Note: the PDK is modified. The flow below ran on ASAP7 with modified .lib files, in which the cells' delays, pin capacitances and power were randomly rescaled. The results are therefore not those of the original ASAP7. The other PDK files (.lef, .gds, wire RC) are unchanged.

`src/rtl/hier_rr_arbiter_if.sv`:
```
`default_nettype none
// ============================================================================
//  Module   : hier_rr_arbiter_if
//  Purpose  : Request/grant bundle for the hierarchical round-robin arbiter.
//             The master drives the requests and the release strobe. The
//             slave (the arbiter) returns the grant, its encoded index, a
//             valid flag and the timeout pulse.
//  Signals  : req[N]        request vector, one bit per requester
//             done          current owner releases its grant
//             grant[N]      one-hot grant, zero when idle
//             grant_valid   grant is non-zero
//             grant_id      encoded index of grant, zero when idle
//             timeout       tenure ended by the hold limit
//  Revision : 1.0  initial release
// ============================================================================
interface hier_rr_arbiter_if #(
  parameter int N = 16
) ();
  localparam int IW = (N > 1) ? $clog2(N) : 1;

  logic [N-1:0]  req;
  logic          done;
  logic [N-1:0]  grant;
  logic          grant_valid;
  logic [IW-1:0] grant_id;
  logic          timeout;

  modport master (
    output req,
    output done,
    input  grant,
    input  grant_valid,
    input  grant_id,
    input  timeout
  );

  modport slave (
    input  req,
    input  done,
    output grant,
    output grant_valid,
    output grant_id,
    output timeout
  );
endinterface
`default_nettype wire

```
`src/rtl/hier_rr_arbiter.sv`:
```
`default_nettype none
// ============================================================================
//  Module   : hier_rr_arbiter
//  Purpose  : Two-level round-robin arbiter. Each group of GROUP_SIZE
//             requesters has its own leaf pointer, and one root pointer
//             rotates among the GROUPS groups. A granted owner keeps the
//             grant until it asserts done, drops its request, or has held
//             the grant for MAX_HOLD cycles (0 = no limit). Handover to the
//             next requester is back-to-back.
//  Ports    : clk          rising-edge clock
//             rst_n        asynchronous active-low reset
//             bus (slave)  req/done in, grant/grant_valid/grant_id/timeout out
//  Revision : 1.0  initial release
// ============================================================================
module hier_rr_arbiter #(
  parameter int GROUPS     = 4,
  parameter int GROUP_SIZE = 4,
  parameter int MAX_HOLD   = 16
) (
  input  wire logic        clk,
  input  wire logic        rst_n,
  hier_rr_arbiter_if.slave bus
);

  localparam int N  = GROUPS * GROUP_SIZE;
  localparam int IW = (N > 1) ? $clog2(N) : 1;
  localparam int LW = $clog2(GROUP_SIZE);
  localparam int GW = $clog2(GROUPS);
  localparam int TW = (MAX_HOLD > 0) ? $clog2(MAX_HOLD + 1) : 1;

  localparam logic [0:0] S_IDLE = 1'b0;
  localparam logic [0:0] S_BUSY = 1'b1;

  // --------------------------------------------------------------------------
  // State
  // --------------------------------------------------------------------------
  logic [0:0]    r_state;
  logic [N-1:0]  r_grant;
  logic          r_grant_valid;
  logic [IW-1:0] r_grant_id;
  logic          r_timeout;
  logic [TW-1:0] r_tenure;
  logic [GW-1:0] r_root_ptr;
  logic [LW-1:0] r_leaf_ptr [GROUPS];

  // --------------------------------------------------------------------------
  // Release detection
  // --------------------------------------------------------------------------
  logic w_owner_req;
  logic w_tenure_hit;
  logic w_release;
  logic w_arbitrate;

  assign w_owner_req = |(bus.req & r_grant);
  // r_tenure counts completed BUSY cycles after the issuing edge, so the
  // owner's MAX_HOLD-th visible cycle is the one where it equals MAX_HOLD-1.
  assign w_tenure_hit = (MAX_HOLD != 0) && (r_tenure >= TW'(MAX_HOLD - 1));
  assign w_release    = (r_state == S_BUSY) &&
                        (bus.done || !w_owner_req || w_tenure_hit);
  assign w_arbitrate  = (r_state == S_IDLE) || w_release;

  // --------------------------------------------------------------------------
  // Arbitration: the current owner is masked out during a handover.
  // --------------------------------------------------------------------------
  logic [N-1:0]                       w_arb_req;
  logic [GROUPS-1:0][GROUP_SIZE-1:0]  w_req2d;
  logic                               w_any;
  logic [GW-1:0]                      w_win_grp;
  logic [LW-1:0]                      w_win_leaf;
  logic [IW-1:0]                      w_win_id;
  logic [GW-1:0]                      w_root_nxt;
  logic [LW-1:0]                      w_leaf_nxt;

  assign w_arb_req = (r_state == S_BUSY) ? (bus.req & ~r_grant) : bus.req;
  assign w_req2d   = w_arb_req;

  always_comb begin
    logic [LW:0]   w_idx;
    logic [GW:0]   w_gi;
    logic [GROUPS-1:0] w_has;
    logic [LW-1:0] w_cand [GROUPS];

    w_idx     = '0;
    w_gi      = '0;
    w_has     = '0;
    w_any     = 1'b0;
    w_win_grp = r_root_ptr;

    // Leaf search: scanning offsets from high to low lets the smallest
    // offset from the pointer overwrite the others and win.
    for (int g = 0; g < GROUPS; g++) begin
      w_cand[g] = r_leaf_ptr[g];
      for (int k = GROUP_SIZE - 1; k >= 0; k--) begin
        w_idx = {1'b0, r_leaf_ptr[g]} + (LW + 1)'(k);
        if (w_idx >= (LW + 1)'(GROUP_SIZE)) begin
          w_idx = w_idx - (LW + 1)'(GROUP_SIZE);
        end
        if (w_req2d[g][w_idx[LW-1:0]]) begin
          w_cand[g] = w_idx[LW-1:0];
          w_has[g]  = 1'b1;
        end
      end
    end

    // Root search over groups that hold a candidate, same wrap rule.
    for (int k = GROUPS - 1; k >= 0; k--) begin
      w_gi = {1'b0, r_root_ptr} + (GW + 1)'(k);
      if (w_gi >= (GW + 1)'(GROUPS)) begin
        w_gi = w_gi - (GW + 1)'(GROUPS);
      end
      if (w_has[w_gi[GW-1:0]]) begin
        w_win_grp = w_gi[GW-1:0];
        w_any     = 1'b1;
      end
    end

    w_win_leaf = w_cand[w_win_grp];
  end

  assign w_win_id   = IW'(w_win_grp) * IW'(GROUP_SIZE) + IW'(w_win_leaf);
  assign w_root_nxt = (w_win_grp == GW'(GROUPS - 1)) ? '0 : w_win_grp + GW'(1);
  assign w_leaf_nxt = (w_win_leaf == LW'(GROUP_SIZE - 1)) ? '0 : w_win_leaf + LW'(1);

  // --------------------------------------------------------------------------
  // Sequential update
  // --------------------------------------------------------------------------
  always_ff @(posedge clk or negedge rst_n) begin
    if (!rst_n) begin
      r_state       <= S_IDLE;
      r_grant       <= '0;
      r_grant_valid <= 1'b0;
      r_grant_id    <= '0;
      r_timeout     <= 1'b0;
      r_tenure      <= '0;
      r_root_ptr    <= '0;
      for (int g = 0; g < GROUPS; g++) begin
        r_leaf_ptr[g] <= '0;
      end
    end else begin
      r_timeout <= 1'b0;
      if (w_arbitrate) begin
        // Only a pure hold-limit release (owner still requesting, no done)
        // is reported as a timeout.
        r_timeout <= w_release && w_tenure_hit && !bus.done && w_owner_req;
        if (w_any) begin
          r_state                <= S_BUSY;
          r_grant                <= {{(N-1){1'b0}}, 1'b1} << w_win_id;
          r_grant_valid          <= 1'b1;
          r_grant_id             <= w_win_id;
          r_tenure               <= '0;
          r_root_ptr             <= w_root_nxt;
          r_leaf_ptr[w_win_grp]  <= w_leaf_nxt;
        end else begin
          r_state       <= S_IDLE;
          r_grant       <= '0;
          r_grant_valid <= 1'b0;
          r_grant_id    <= '0;
          r_tenure      <= '0;
        end
      end else if (r_tenure != TW'(MAX_HOLD)) begin
        r_tenure <= r_tenure + TW'(1);
      end
    end
  end

  assign bus.grant       = r_grant;
  assign bus.grant_valid = r_grant_valid;
  assign bus.grant_id    = r_grant_id;
  assign bus.timeout     = r_timeout;

endmodule
`default_nettype wire

```
`src/flat_wrapper.sv`:
```
// flat-port wrapper written by rule: the top's interface ports become plain ports
module hier_rr_arbiter_flat 
#(
  parameter int GROUPS     = 4,
  parameter int GROUP_SIZE = 4,
  parameter int MAX_HOLD   = 16
)
  (clk, rst_n, bus_req, bus_done, bus_grant, bus_grant_valid, bus_grant_id, bus_timeout);
  hier_rr_arbiter_if #(.N((GROUPS * GROUP_SIZE))) bus_i ();
  input  wire logic clk;
  input  wire logic rst_n;
  input wire logic [$bits(bus_i.req)-1:0] bus_req;
  input wire logic [$bits(bus_i.done)-1:0] bus_done;
  output wire logic [$bits(bus_i.grant)-1:0] bus_grant;
  output wire logic [$bits(bus_i.grant_valid)-1:0] bus_grant_valid;
  output wire logic [$bits(bus_i.grant_id)-1:0] bus_grant_id;
  output wire logic [$bits(bus_i.timeout)-1:0] bus_timeout;
  assign bus_i.req = bus_req;
  assign bus_i.done = bus_done;
  assign bus_grant = bus_i.grant;
  assign bus_grant_valid = bus_i.grant_valid;
  assign bus_grant_id = bus_i.grant_id;
  assign bus_timeout = bus_i.timeout;
  hier_rr_arbiter #(.GROUPS(GROUPS), .GROUP_SIZE(GROUP_SIZE), .MAX_HOLD(MAX_HOLD)) u_core (.clk(clk), .rst_n(rst_n), .bus(bus_i));
endmodule
```
`config.mk`:
```
export PLATFORM = asap7
export DESIGN_NAME = hier_rr_arbiter_flat
export DESIGN_NICKNAME = d
export VERILOG_FILES = /design/src/rtl/hier_rr_arbiter_if.sv /design/src/rtl/hier_rr_arbiter.sv /design/src/flat_wrapper.sv
export SDC_FILE = /design/constraint.sdc
export NUM_CORES = 1
export LEC_CHECK = 0
export BC_NLDM_LIB_FILES = /design/modified/asap7sc7p5t_AO_RVT_FF_nldm_211120.lib /design/modified/asap7sc7p5t_INVBUF_RVT_FF_nldm_220122.lib /design/modified/asap7sc7p5t_OA_RVT_FF_nldm_211120.lib /design/modified/asap7sc7p5t_SIMPLE_RVT_FF_nldm_211120.lib /design/modified/asap7sc7p5t_SEQ_RVT_FF_nldm_220123.lib
export CAP_MARGIN = 20
export CORE_MARGIN = 1.5
export CORE_UTILIZATION = 58
export CORNER = BC
export CTS_CLUSTER_DIAMETER = 8
export DETAILED_ROUTE_END_ITERATION = 6
export DONT_BUFFER_PORTS = 1
export PLACE_DENSITY = 0.79
export SETUP_SLACK_MARGIN = 50.0
export SKIP_LAST_GASP = 1
export SYNTH_ARGS = -nofsm -noshare
export SYNTH_HDL_FRONTEND = slang
export SYNTH_SLANG_ARGS = --single-unit
```
`constraint.sdc`:
```
# times in ps, capacitances in fF
create_clock -name clk -period 295 [get_ports clk]
set_clock_uncertainty 10 [all_clocks]
set_input_delay 88.5 -clock clk [delete_from_list [all_inputs] [get_ports clk]]
set_output_delay 88.5 -clock clk [all_outputs]
set_load 2 [all_outputs]
```
`asap7_excerpts/config.mk`:
```
# Excerpt of asap7/config.mk
# A value set with ?= is a default, which the design's own settings replace.
export DONT_USE_CELLS          = *x1p*_ASAP7* *xp*_ASAP7*
export DONT_USE_CELLS          += SDF* ICG*
export MIN_ROUTING_LAYER       ?= M2
export MIN_CLK_ROUTING_LAYER   ?= M4
export MAX_ROUTING_LAYER       ?= M7
```
`asap7_excerpts/tech.lef`:
```
# Excerpt of asap7/lef/asap7_tech_1x_201209.lef
LAYER M1
  TYPE ROUTING ;
  DIRECTION VERTICAL ;
  PITCH 0.036 ;
  WIDTH 0.018 ;
END M1
LAYER M2
  TYPE ROUTING ;
  DIRECTION HORIZONTAL ;
  WIDTH 0.018 ;
  PITCH 0.045 0.036 ;
END M2
LAYER M3
  TYPE ROUTING ;
  DIRECTION VERTICAL ;
  PITCH 0.036 ;
  WIDTH 0.018 ;
END M3
LAYER M4
  TYPE ROUTING ;
  DIRECTION HORIZONTAL ;
  PITCH 0.048 ;
  WIDTH 0.024 ;
END M4
LAYER M5
  TYPE ROUTING ;
  DIRECTION VERTICAL ;
  PITCH 0.048 ;
  WIDTH 0.024 ;
END M5
LAYER M6
  TYPE ROUTING ;
  DIRECTION HORIZONTAL ;
  PITCH 0.064 ;
  WIDTH 0.032 ;
END M6
LAYER M7
  TYPE ROUTING ;
  DIRECTION VERTICAL ;
  PITCH 0.064 ;
  WIDTH 0.032 ;
  TYPE ROUTING ;
  DIRECTION VERTICAL ;
END M7
# Excerpt of asap7/lef/asap7sc7p5t_28_R_1x_220121a.lef
SITE asap7sc7p5t
  CLASS CORE ;
  SIZE 0.054 BY 0.270 ;
END asap7sc7p5t
```
`asap7_excerpts/setRC.tcl`:
```
# Excerpt of asap7/setRC.tcl
# kohm/um and fF/um, for estimates until the routed wires are extracted.
set_layer_rc -layer M2 -resistance 4.62311E-02 -capacitance 1.84542E-01
set_layer_rc -layer M3 -resistance 3.63251E-02 -capacitance 1.53955E-01
set_layer_rc -layer M4 -resistance 2.03083E-02 -capacitance 1.89434E-01
set_layer_rc -layer M5 -resistance 1.93005E-02 -capacitance 1.71593E-01
set_layer_rc -layer M6 -resistance 1.18619E-02 -capacitance 1.76146E-01
set_layer_rc -layer M7 -resistance 1.25311E-02 -capacitance 1.47030E-01
set_wire_rc -signal -resistance 3.23151E-02 -capacitance 1.73323E-01
set_wire_rc -clock -resistance 5.13971E-02 -capacitance 1.44549E-01
```
`asap7_excerpts/modified/cells.lib`:
```
/* Modified .lib (not the original ASAP7 values) */
/* Excerpt of the modified library that the flow read. Cells: for some kinds of gate, the type with
   the most total area after synthesis. It also covers part of the worst setup path after synthesis.
   Delay tables are given for some arcs of that path, cut to the rows and columns near its slews and
   loads. Of an arc's conditions, only those that set its delay on the path are kept. The other
   tables are samples, cut to their first index points. All files have the units and conditions of
   the first. Other cells, attributes and tables are omitted. */
/* /design/modified/asap7sc7p5t_AO_RVT_FF_nldm_211120.lib (modified) */
library (asap7sc7p5t_AO_RVT_FF_nldm_211120) {
  delay_model : table_lookup;
  capacitive_load_unit (1,ff);
  leakage_power_unit : "1pW";
  time_unit : "1ps";
  voltage_unit : "1V";
  nom_voltage : 0.77;
  lu_table_template (delay_template_7x7_x1) {
    variable_1 : input_net_transition;
    variable_2 : total_output_net_capacitance;
  }
  power_lut_template (power_template_7x7_x1) {
    variable_1 : input_transition_time;
    variable_2 : total_output_net_capacitance;
  }
  cell (AO211x2_ASAP7_75t_R) {
    area : 0.23328;
    leakage_power () {
      value : 91.0573;
    }
    pin (Y) {
      direction : output;
      function : "(A1 * A2) + (B) + (C)";
      internal_power () {
        related_pin : "C";
        when : "(!A1 * !A2 * !B)";
        rise_power (power_template_7x7_x1) {
          index_1 ("5, 10");
          index_2 ("1.44, 2.88, 5.76");
          values ( \
            "0.226968, 0.238114, 0.251866", \
            "0.213828, 0.224159, 0.237891" \
          );
        }
      }
    }
    pin (A1) {
      direction : input;
      capacitance : 1.43862;
    }
    pin (A2) {
      direction : input;
      capacitance : 1.36322;
    }
    pin (B) {
      direction : input;
      capacitance : 1.30145;
    }
    pin (C) {
      direction : input;
      capacitance : 1.35945;
    }
  }
  cell (AO21x1_ASAP7_75t_R) {
    area : 0.08748;
    pin (Y) {
      direction : output;
      function : "(A1 * A2) + (B)";
      timing () {
        related_pin : "B";
        timing_sense : positive_unate;
        timing_type : combinational;
        when : "(!A1 * A2)";
        cell_fall (delay_template_7x7_x1) {
          index_1 ("5, 10");
          index_2 ("1.44, 2.88");
          values ( \
            "14.0785, 17.1883", \
            "14.994, 18.0946" \
          );
        }
      }
    }
    pin (A1) {
      direction : input;
      capacitance : 0.892812;
    }
    pin (A2) {
      direction : input;
      capacitance : 0.913209;
    }
    pin (B) {
      direction : input;
      capacitance : 0.913627;
    }
  }
  cell (AO32x1_ASAP7_75t_R) {
    area : 0.11664;
    pin (Y) {
      direction : output;
      function : "(A1 * A2 * A3) + (B1 * B2)";
      timing () {
        related_pin : "A2";
        timing_sense : positive_unate;
        timing_type : combinational;
        when : "(A1 * A3 * !B1 * !B2)";
        cell_rise (delay_template_7x7_x1) {
          index_1 ("5, 10");
          index_2 ("0.72, 1.44, 2.88");
          values ( \
            "13.7942, 15.8636, 19.4456", \
            "14.623, 16.6935, 20.2736" \
          );
        }
      }
    }
    pin (A1) {
      direction : input;
      capacitance : 0.800544;
    }
    pin (A2) {
      direction : input;
      capacitance : 0.676421;
    }
    pin (A3) {
      direction : input;
      capacitance : 0.745125;
    }
    pin (B1) {
      direction : input;
      capacitance : 0.699709;
    }
    pin (B2) {
      direction : input;
      capacitance : 0.638048;
    }
  }
}
/* /design/modified/asap7sc7p5t_INVBUF_RVT_FF_nldm_220122.lib (modified) */
library (asap7sc7p5t_INVBUF_RVT_FF_nldm_211120) {
  lu_table_template (delay_template_7x7_x1) {
    variable_1 : input_net_transition;
    variable_2 : total_output_net_capacitance;
  }
  cell (BUFx2_ASAP7_75t_R) {
    area : 0.0729;
    leakage_power () {
      value : 53.9267;
    }
    pin (Y) {
      direction : output;
      function : "A";
      timing () {
        related_pin : "A";
        timing_sense : positive_unate;
        timing_type : combinational;
        cell_rise (delay_template_7x7_x1) {
          index_1 ("5, 10");
          index_2 ("2.88, 5.76");
          values ( \
            "8.33019, 10.5858", \
            "9.17505, 11.432" \
          );
        }
      }
    }
    pin (A) {
      direction : input;
      capacitance : 0.744384;
    }
  }
  cell (INVx1_ASAP7_75t_R) {
    area : 0.04374;
    leakage_power () {
      value : 25.7668;
    }
    pin (Y) {
      direction : output;
      function : "!A";
      timing () {
        related_pin : "A";
        timing_sense : negative_unate;
        timing_type : combinational;
        cell_rise (delay_template_7x7_x1) {
          index_1 ("5, 10, 20");
          index_2 ("0.72, 1.44, 2.88");
          values ( \
            "3.55216, 4.90282, 7.54763", \
            "4.56302, 6.05296, 8.68586", \
            "5.99357, 7.97267, 11.0913" \
          );
        }
      }
    }
    pin (A) {
      direction : input;
      capacitance : 0.670042;
    }
  }
}
/* /design/modified/asap7sc7p5t_OA_RVT_FF_nldm_211120.lib (modified) */
library (asap7sc7p5t_OA_RVT_FF_nldm_211120) {
  lu_table_template (delay_template_7x7_x1) {
    variable_1 : input_net_transition;
    variable_2 : total_output_net_capacitance;
  }
  cell (OA211x2_ASAP7_75t_R) {
    area : 0.11664;
    leakage_power () {
      value : 74.7116;
    }
    pin (Y) {
      direction : output;
      function : "(A1 * B * C) + (A2 * B * C)";
      timing () {
        related_pin : "A1";
        timing_sense : positive_unate;
        timing_type : combinational;
        cell_rise (delay_template_7x7_x1) {
          index_1 ("20, 40");
          index_2 ("1.44, 2.88, 5.76");
          values ( \
            "13.8721, 15.5575, 18.3712", \
            "16.5208, 18.2296, 21.0768" \
          );
        }
      }
    }
    pin (A1) {
      direction : input;
      capacitance : 0.519519;
    }
    pin (A2) {
      direction : input;
      capacitance : 0.547602;
    }
    pin (B) {
      direction : input;
      capacitance : 0.419536;
    }
    pin (C) {
      direction : input;
      capacitance : 0.429371;
    }
  }
}
/* /design/modified/asap7sc7p5t_SIMPLE_RVT_FF_nldm_211120.lib (modified) */
library (asap7sc7p5t_SIMPLE_RVT_FF_nldm_250407) {
  lu_table_template (delay_template_7x7) {
    variable_1 : input_net_transition;
    variable_2 : total_output_net_capacitance;
  }
  power_lut_template (power_template_7x7) {
    variable_1 : input_transition_time;
    variable_2 : total_output_net_capacitance;
  }
  cell (AND2x2_ASAP7_75t_R) {
    area : 0.08748;
    cell_leakage_power : 67.6282;
    leakage_power () {
      value : 67.6282;
    }
    pin (Y) {
      direction : output;
      function : "(A * B)";
      timing () {
        related_pin : "B";
        timing_sense : positive_unate;
        timing_type : combinational;
        cell_fall (delay_template_7x7) {
          index_1 ("5, 10");
          index_2 ("1.44, 2.88");
          values ( \
            "13.6508, 15.8491", \
            "15.2601, 17.4586" \
          );
        }
      }
      internal_power () {
        related_pin : "B";
        rise_power (power_template_7x7) {
          index_1 ("5, 10, 20");
          index_2 ("1.44, 2.88, 5.76");
          values ( \
            "0.837337, 0.865299, 0.892213", \
            "0.824676, 0.849117, 0.878754", \
            "0.808742, 0.82386, 0.855604" \
          );
        }
      }
    }
    pin (A) {
      direction : input;
      capacitance : 0.554216;
    }
    pin (B) {
      direction : input;
      capacitance : 0.565471;
    }
  }
  cell (NAND2x1_ASAP7_75t_R) {
    area : 0.08748;
    cell_leakage_power : 55.4973;
    leakage_power () {
      value : 55.4973;
    }
    pin (Y) {
      direction : output;
      function : "(!A) + (!B)";
    }
    pin (A) {
      direction : input;
      capacitance : 1.04661;
    }
    pin (B) {
      direction : input;
      capacitance : 1.04813;
    }
  }
  cell (NAND2x2_ASAP7_75t_R) {
    area : 0.1458;
    pin (Y) {
      direction : output;
      function : "(!A) + (!B)";
      timing () {
        related_pin : "B";
        timing_sense : negative_unate;
        timing_type : combinational;
        cell_rise (delay_template_7x7) {
          index_1 ("5, 10, 20");
          index_2 ("2.88, 5.76, 11.52");
          values ( \
            "7.09169, 10.4438, 16.941", \
            "8.4352, 11.8033, 18.3438", \
            "10.8904, 14.6311, 21.1932" \
          );
        }
      }
    }
    pin (A) {
      direction : input;
      capacitance : 2.03612;
    }
    pin (B) {
      direction : input;
      capacitance : 2.15511;
    }
  }
  cell (NOR2x1_ASAP7_75t_R) {
    area : 0.08748;
    cell_leakage_power : 31.1936;
    leakage_power () {
      value : 31.1936;
    }
    pin (Y) {
      direction : output;
      function : "(!A * !B)";
      timing () {
        related_pin : "A";
        timing_sense : negative_unate;
        timing_type : combinational;
        cell_rise (delay_template_7x7) {
          index_1 ("5, 10, 20");
          index_2 ("0.72, 1.44, 2.88");
          values ( \
            "3.91273, 5.00209, 7.13275", \
            "4.61554, 5.73967, 7.88099", \
            "5.52098, 6.86126, 9.24061" \
          );
        }
      }
    }
    pin (A) {
      direction : input;
      capacitance : 1.1657;
    }
    pin (B) {
      direction : input;
      capacitance : 1.18148;
    }
  }
  cell (OR3x1_ASAP7_75t_R) {
    area : 0.08748;
    cell_leakage_power : 61.1576;
    leakage_power () {
      value : 61.1576;
    }
    pin (Y) {
      direction : output;
      function : "(A) + (B) + (C)";
      timing () {
        related_pin : "A";
        timing_sense : positive_unate;
        timing_type : combinational;
        cell_rise (delay_template_7x7) {
          index_1 ("5, 10, 20");
          index_2 ("0.72, 1.44, 2.88");
          values ( \
            "6.39074, 7.7223, 10.2181", \
            "7.29101, 8.62426, 11.1249", \
            "8.5207, 9.87315, 12.408" \
          );
        }
      }
    }
    pin (A) {
      direction : input;
      capacitance : 0.634084;
    }
    pin (B) {
      direction : input;
      capacitance : 0.594791;
    }
    pin (C) {
      direction : input;
      capacitance : 0.62688;
    }
  }
  cell (TIEHIx1_ASAP7_75t_R) {
    area : 0.04374;
    cell_leakage_power : 0.752416;
    leakage_power () {
      value : 0.752416;
    }
    pin (H) {
      direction : output;
      function : "1";
    }
  }
  cell (XNOR2x2_ASAP7_75t_R) {
    area : 0.16038;
    cell_leakage_power : 86.4444;
    leakage_power () {
      value : 86.4444;
    }
    pin (Y) {
      direction : output;
      function : "(A * B) + (!A * !B)";
      timing () {
        related_pin : "A";
        timing_sense : non_unate;
        timing_type : combinational;
        cell_rise (delay_template_7x7) {
          index_1 ("5, 10, 20");
          index_2 ("1.44, 2.88");
          values ( \
            "14.1, 15.6418", \
            "14.8857, 16.4312", \
            "16.2608, 17.8043" \
          );
        }
      }
    }
    pin (A) {
      direction : input;
      capacitance : 1.36362;
    }
    pin (B) {
      direction : input;
      capacitance : 1.27807;
    }
  }
}
/* /design/modified/asap7sc7p5t_SEQ_RVT_FF_nldm_220123.lib (modified) */
library (asap7sc7p5t_SEQ_RVT_FF_nldm_220123) {
  lu_table_template (delay_template_7x7) {
    variable_1 : input_net_transition;
    variable_2 : total_output_net_capacitance;
  }
  power_lut_template (passive_power_template_7x1) {
    variable_1 : input_transition_time;
  }
  cell (DFFASRHQNx1_ASAP7_75t_R) {
    area : 0.37908;
    leakage_power () {
      value : 133.47;
    }
    pin (QN) {
      direction : output;
      function : "IQN";
      timing () {
        related_pin : "CLK";
        timing_sense : non_unate;
        timing_type : rising_edge;
        cell_rise (delay_template_7x7) {
          index_1 ("5, 10");
          index_2 ("0.72, 1.44");
          values ( \
            "26.969, 29.5473", \
            "28.0751, 30.6607" \
          );
        }
      }
    }
    pin (CLK) {
      direction : input;
      capacitance : 0.679255;
      internal_power () {
        when : "(!D * !RESETN * !SETN * !QN)";
        rise_power (passive_power_template_7x1) {
          index_1 ("5, 10, 20");
          values ( \
            "0.277635, 0.273618, 0.269727" \
          );
        }
      }
    }
    pin (D) {
      direction : input;
      capacitance : 0.841629;
    }
    pin (RESETN) {
      direction : input;
      capacitance : 1.08393;
    }
    pin (SETN) {
      direction : input;
      capacitance : 1.57202;
    }
    ff (IQN,IQNN) {
      clear : "!SETN";
      clocked_on : "CLK";
      next_state : "!D";
      preset : "!RESETN";
    }
  }
}
```
Results with the modified .lib:
## Cells and area after synthesis, for the excerpt's cell types

Cells by type:

| cell type | count | area of all instances (sq um) |
|---|---|---|
| DFFASRHQNx1 | 36 | 13.647 |
| AO211x2 | 20 | 4.666 |
| AND2x2 | 50 | 4.374 |
| AO21x1 | 34 | 2.974 |
| AO32x1 | 16 | 1.866 |
| NAND2x1 | 21 | 1.837 |
| OA211x2 | 14 | 1.633 |
| INVx1 | 35 | 1.531 |
| BUFx2 | 12 | 0.875 |
| OR3x1 | 9 | 0.787 |
| NOR2x1 | 4 | 0.350 |
| NAND2x2 | 2 | 0.292 |
| XNOR2x2 | 1 | 0.160 |
| TIEHIx1 | 1 | 0.044 |
| other types (28) | 120 | 15.076 |
| total | 375 | 50.111 |

## Worst setup path after synthesis, arc by arc

No wires, ideal clock.

- Kind: input-to-reg
- Arrival at the input port: 88.5 ps

Arcs:

| cell type | timing arc | transitions | slew at the input (ps) | load (fF) | arc delay (ps) | output arrival (ps) |
|---|---|---|---|---|---|---|
| AND2x2 | B->Y | fall->fall | 0.0 | 0.91 | 11.2 | 99.7 |
| AO21x1 | B->Y | fall->fall | 6.4 | 2.72 | 17.1 | 116.8 |
| NAND2x2 | B->Y | fall->rise | 13.6 | 5.64 | 12.7 | 129.5 |
| AND4x2 | A->Y | rise->rise | 18.6 | 3.33 | 30.8 | 160.3 |
| AO21x2 | A1->Y | rise->rise | 17.5 | 2.76 | 16.0 | 176.3 |
| AOI211x1 | A2->Y | rise->fall | 10.2 | 6.70 | 30.6 | 206.9 |
| AOI211x1 | C->Y | fall->rise | 56.6 | 3.57 | 27.0 | 233.9 |
| OA211x2 | A1->Y | rise->rise | 38.1 | 0.74 | 15.4 | 249.3 |
| BUFx2 | A->Y | rise->rise | 5.1 | 5.04 | 10.0 | 259.4 |
| AO32x1 | A2->Y | rise->rise | 9.8 | 0.84 | 14.9 | 274.3 |

- Data arrival time: 274.3 ps
- Data required time: 274.2 ps
- Path slack: -0.2 ps

Results with the modified .lib:
==> metrics.txt <==
worst slew pin tran 67.7 ps; cell area after synthesis 50.1 um^2; chip width 12.3 um; yosys warns 1; reg2reg setup slack 42 ps; WHS Path Cells 2; crit path capture type flip-flop; starting DRC count in detailed routing 101; Hold EP u_core.r_tenure[3]; TritonCTS clock tree built; Num CTS Buffers 5; Max-slew headroom 78.8%; initial core utilization 60.9%; Max FO, Critical Path 5; Clock transition at path regs 20 ps; most frequent cells in the layout BUFx3, AND2x2, DFFASRHQNx1, TIEHIx1, INVx1; dpl cell area 53.8 um^2; CP Class in2reg; input/output buffers 0; fillers 412; crit start category primary input; final period utilization 88.0%; GP Congestion 0.579; synthesized flop and latch total 36; Finished Cell Area 59.7 um^2; fin util 72.5%; status completed; WL final 1220 um; type of the most critical hold path reg2reg; Mapped Cells 375; HP Start u_core.r_tenure[3]; first-pass GRT wire length 1930 um; Row Count 33; Pins Over Slew Limit 0; hpwl dp 904 um; largest net degree at the start of global routing 37; reg2reg end u_core.r_leaf_ptr[3]; Die H 12.3 um; core area 82.3 um^2; Vias 4,128; nets 468; worst skew pair latency 24 ps; Diodes inserted 0; worst r2r src u_core.r_leaf_ptr[4]; max-cap violation count 0; number of clock sinks 36; commonest non-fill, non-tap cell in the layout BUFx3; Residual DRC 0; Final Critical Period 260 ps; ys async rst share 100%; worst r2r path cells 16; Area Overhead vs Synth 19.1%; share of cells above drive strength 1 44.4%; drt via density 8.00; syn avg cell area 0.134 um^2; io pins 41; Required @ worst endpoint 306 ps; DRT Pass-1 Iters 4; Routed Antenna Nets 0; RSZ-0062 raised after global routing yes; full die area 151 um^2; Root Buffer BUFx2; FMAX 3.85 GHz; Cell variety after synth 42; gr ovfl total 0; final setup TNS 0 ps; Total GRT Usage 9.87%; Arr. time, crit path 270 ps; Hold Violations, Final 0; final setup vio count 0; top_reg_cell synth DFFASRHQNx1; hold_buf cts 0; DR WL/cell 2.36 um; sequential cell area fraction in the yosys report 27.2%; clock buffer depth 2; H-tree depth 2; vias in the first global route 3,799
cells in the mapped netlist, types with 2 or more instances:
library cell | n | area share (%)
NOR2x1 | 4 | 0.70
AND5x1 | 2 | 0.47
AOI21x1 | 8 | 1.9
INVx1 | 35 | 3.1
AO221x1 | 3 | 0.87
AND4x1 | 3 | 0.61
NAND2x1 | 21 | 3.7
AO21x1 | 34 | 5.9
DFFASRHQNx1 | 36 | 27
AO22x2 | 2 | 0.58
BUFx2 | 12 | 1.7
OA211x2 | 14 | 3.3
OR4x1 | 2 | 0.41
AO211x2 | 20 | 9.3
AOI221x1 | 2 | 0.81
AO32x1 | 16 | 3.7
BUFx3 | 4 | 0.70
AND3x1 | 17 | 3.0
OA31x2 | 4 | 1.7
AO31x2 | 3 | 1.4
OR2x2 | 3 | 0.52
OAI21x1 | 6 | 1.4
OR3x1 | 9 | 1.6
NAND2x2 | 2 | 0.58
AO22x1 | 14 | 3.7
INVx2 | 2 | 0.23
AOI22x1 | 7 | 2.0
OA21x2 | 15 | 3.1
AO21x2 | 3 | 0.61
AND2x2 | 50 | 8.7
AOI211x1 | 11 | 3.8
worst max-delay path: stages:
cell and delay, ps:
AND2x2 12, AO21x2 17, NAND2x2 7, AND4x2 31
AND3x4 23, AO211x2 18, AO211x2 21, AOI211x1 17
BUFx3 12, AO32x1 19
logic make-up (layout without fill, tap and decap cells):
logic type / count (synthesis) / after routing / synth area share [%]
simple gates: 117 / 118 / 21.2
buf+inv: 55 / 94 / 6.17
flops: 36 / 36 / 27.2
other cells: 1 / 36 / 0.0873
xor+xnor: 2 / 2 / 0.640
compound gates: 164 / 164 / 44.7
metal layers:
layer	GRT usage, %	vias to the layer above	wire [um]
M2	20.4	2206	367
M3	20.2	357	595
M5	3.54	0	64
M4	3.89	53	187
M6	0	0	0
M1	-	1512	-
M7	0	-	0
layout make-up:
cell class | instances | area [um^2] | share of cell area [%]
clock buffers | 7 | 1.24 | 2.08
clock inverters | 1 | 0.321 | 0.538
inverters | 38 | 1.74 | 2.91
multi-input cells | 284 | 34.9 | 58.4
flip-flops and latches | 36 | 13.6 | 22.9
well taps | 66 | 1.92 | 3.23
tie cells | 36 | 1.57 | 2.64
repair buffers | 48 | 4.37 | 7.33
registers in the layout, summed over array words and instances (netlist names):
name / flops
u_core.r_tenure: 4
u_core.bus.timeout: 1
u_core.bus.grant: 16
u_core.r_root_ptr: 2
u_core.r_leaf_ptr: 8
u_core.bus.grant_id: 4
u_core.bus.grant_valid: 1
per-stage QoR:
stage / worst slack, ps / hold slack, ps / cells
after floorplan: 5.54 / 23.4 / 410
after global placement: 3.05 / 24.5 / 476
after detailed placement: 0.970 / 25.4 / 476
after CTS: 38.5 / 25.5 / 510
after global routing: 33.5 / 27.6 / 516
final: 35.5 / 25.0 / 516
worst max path at each step:
stage / from / to / depth (start not counted)
2_1_floorplan: bus_req[11] / u_core.bus.grant[0] / 9
3_3_place_gp: bus_req[15] / u_core.bus.grant[0] / 9
3_5_place_dp: bus_req[15] / u_core.bus.grant[2] / 9
4_1_cts: bus_req[13] / u_core.bus.grant[5] / 10
5_1_grt: bus_req[13] / u_core.bus.grant[13] / 10
6_report: bus_req[12] / u_core.bus.grant[13] / 10
repair_timing:
item,in CTS,in global routing
endpoints found under the setup margin,28,27
setup buffers,25,6
resized for setup,31,1
pin swaps,32,15
gates cloned,1,0
Power is left out: the tool's default activity adds up to more than one toggle a clock period on the data nets, which glitch-free logic cannot reach.
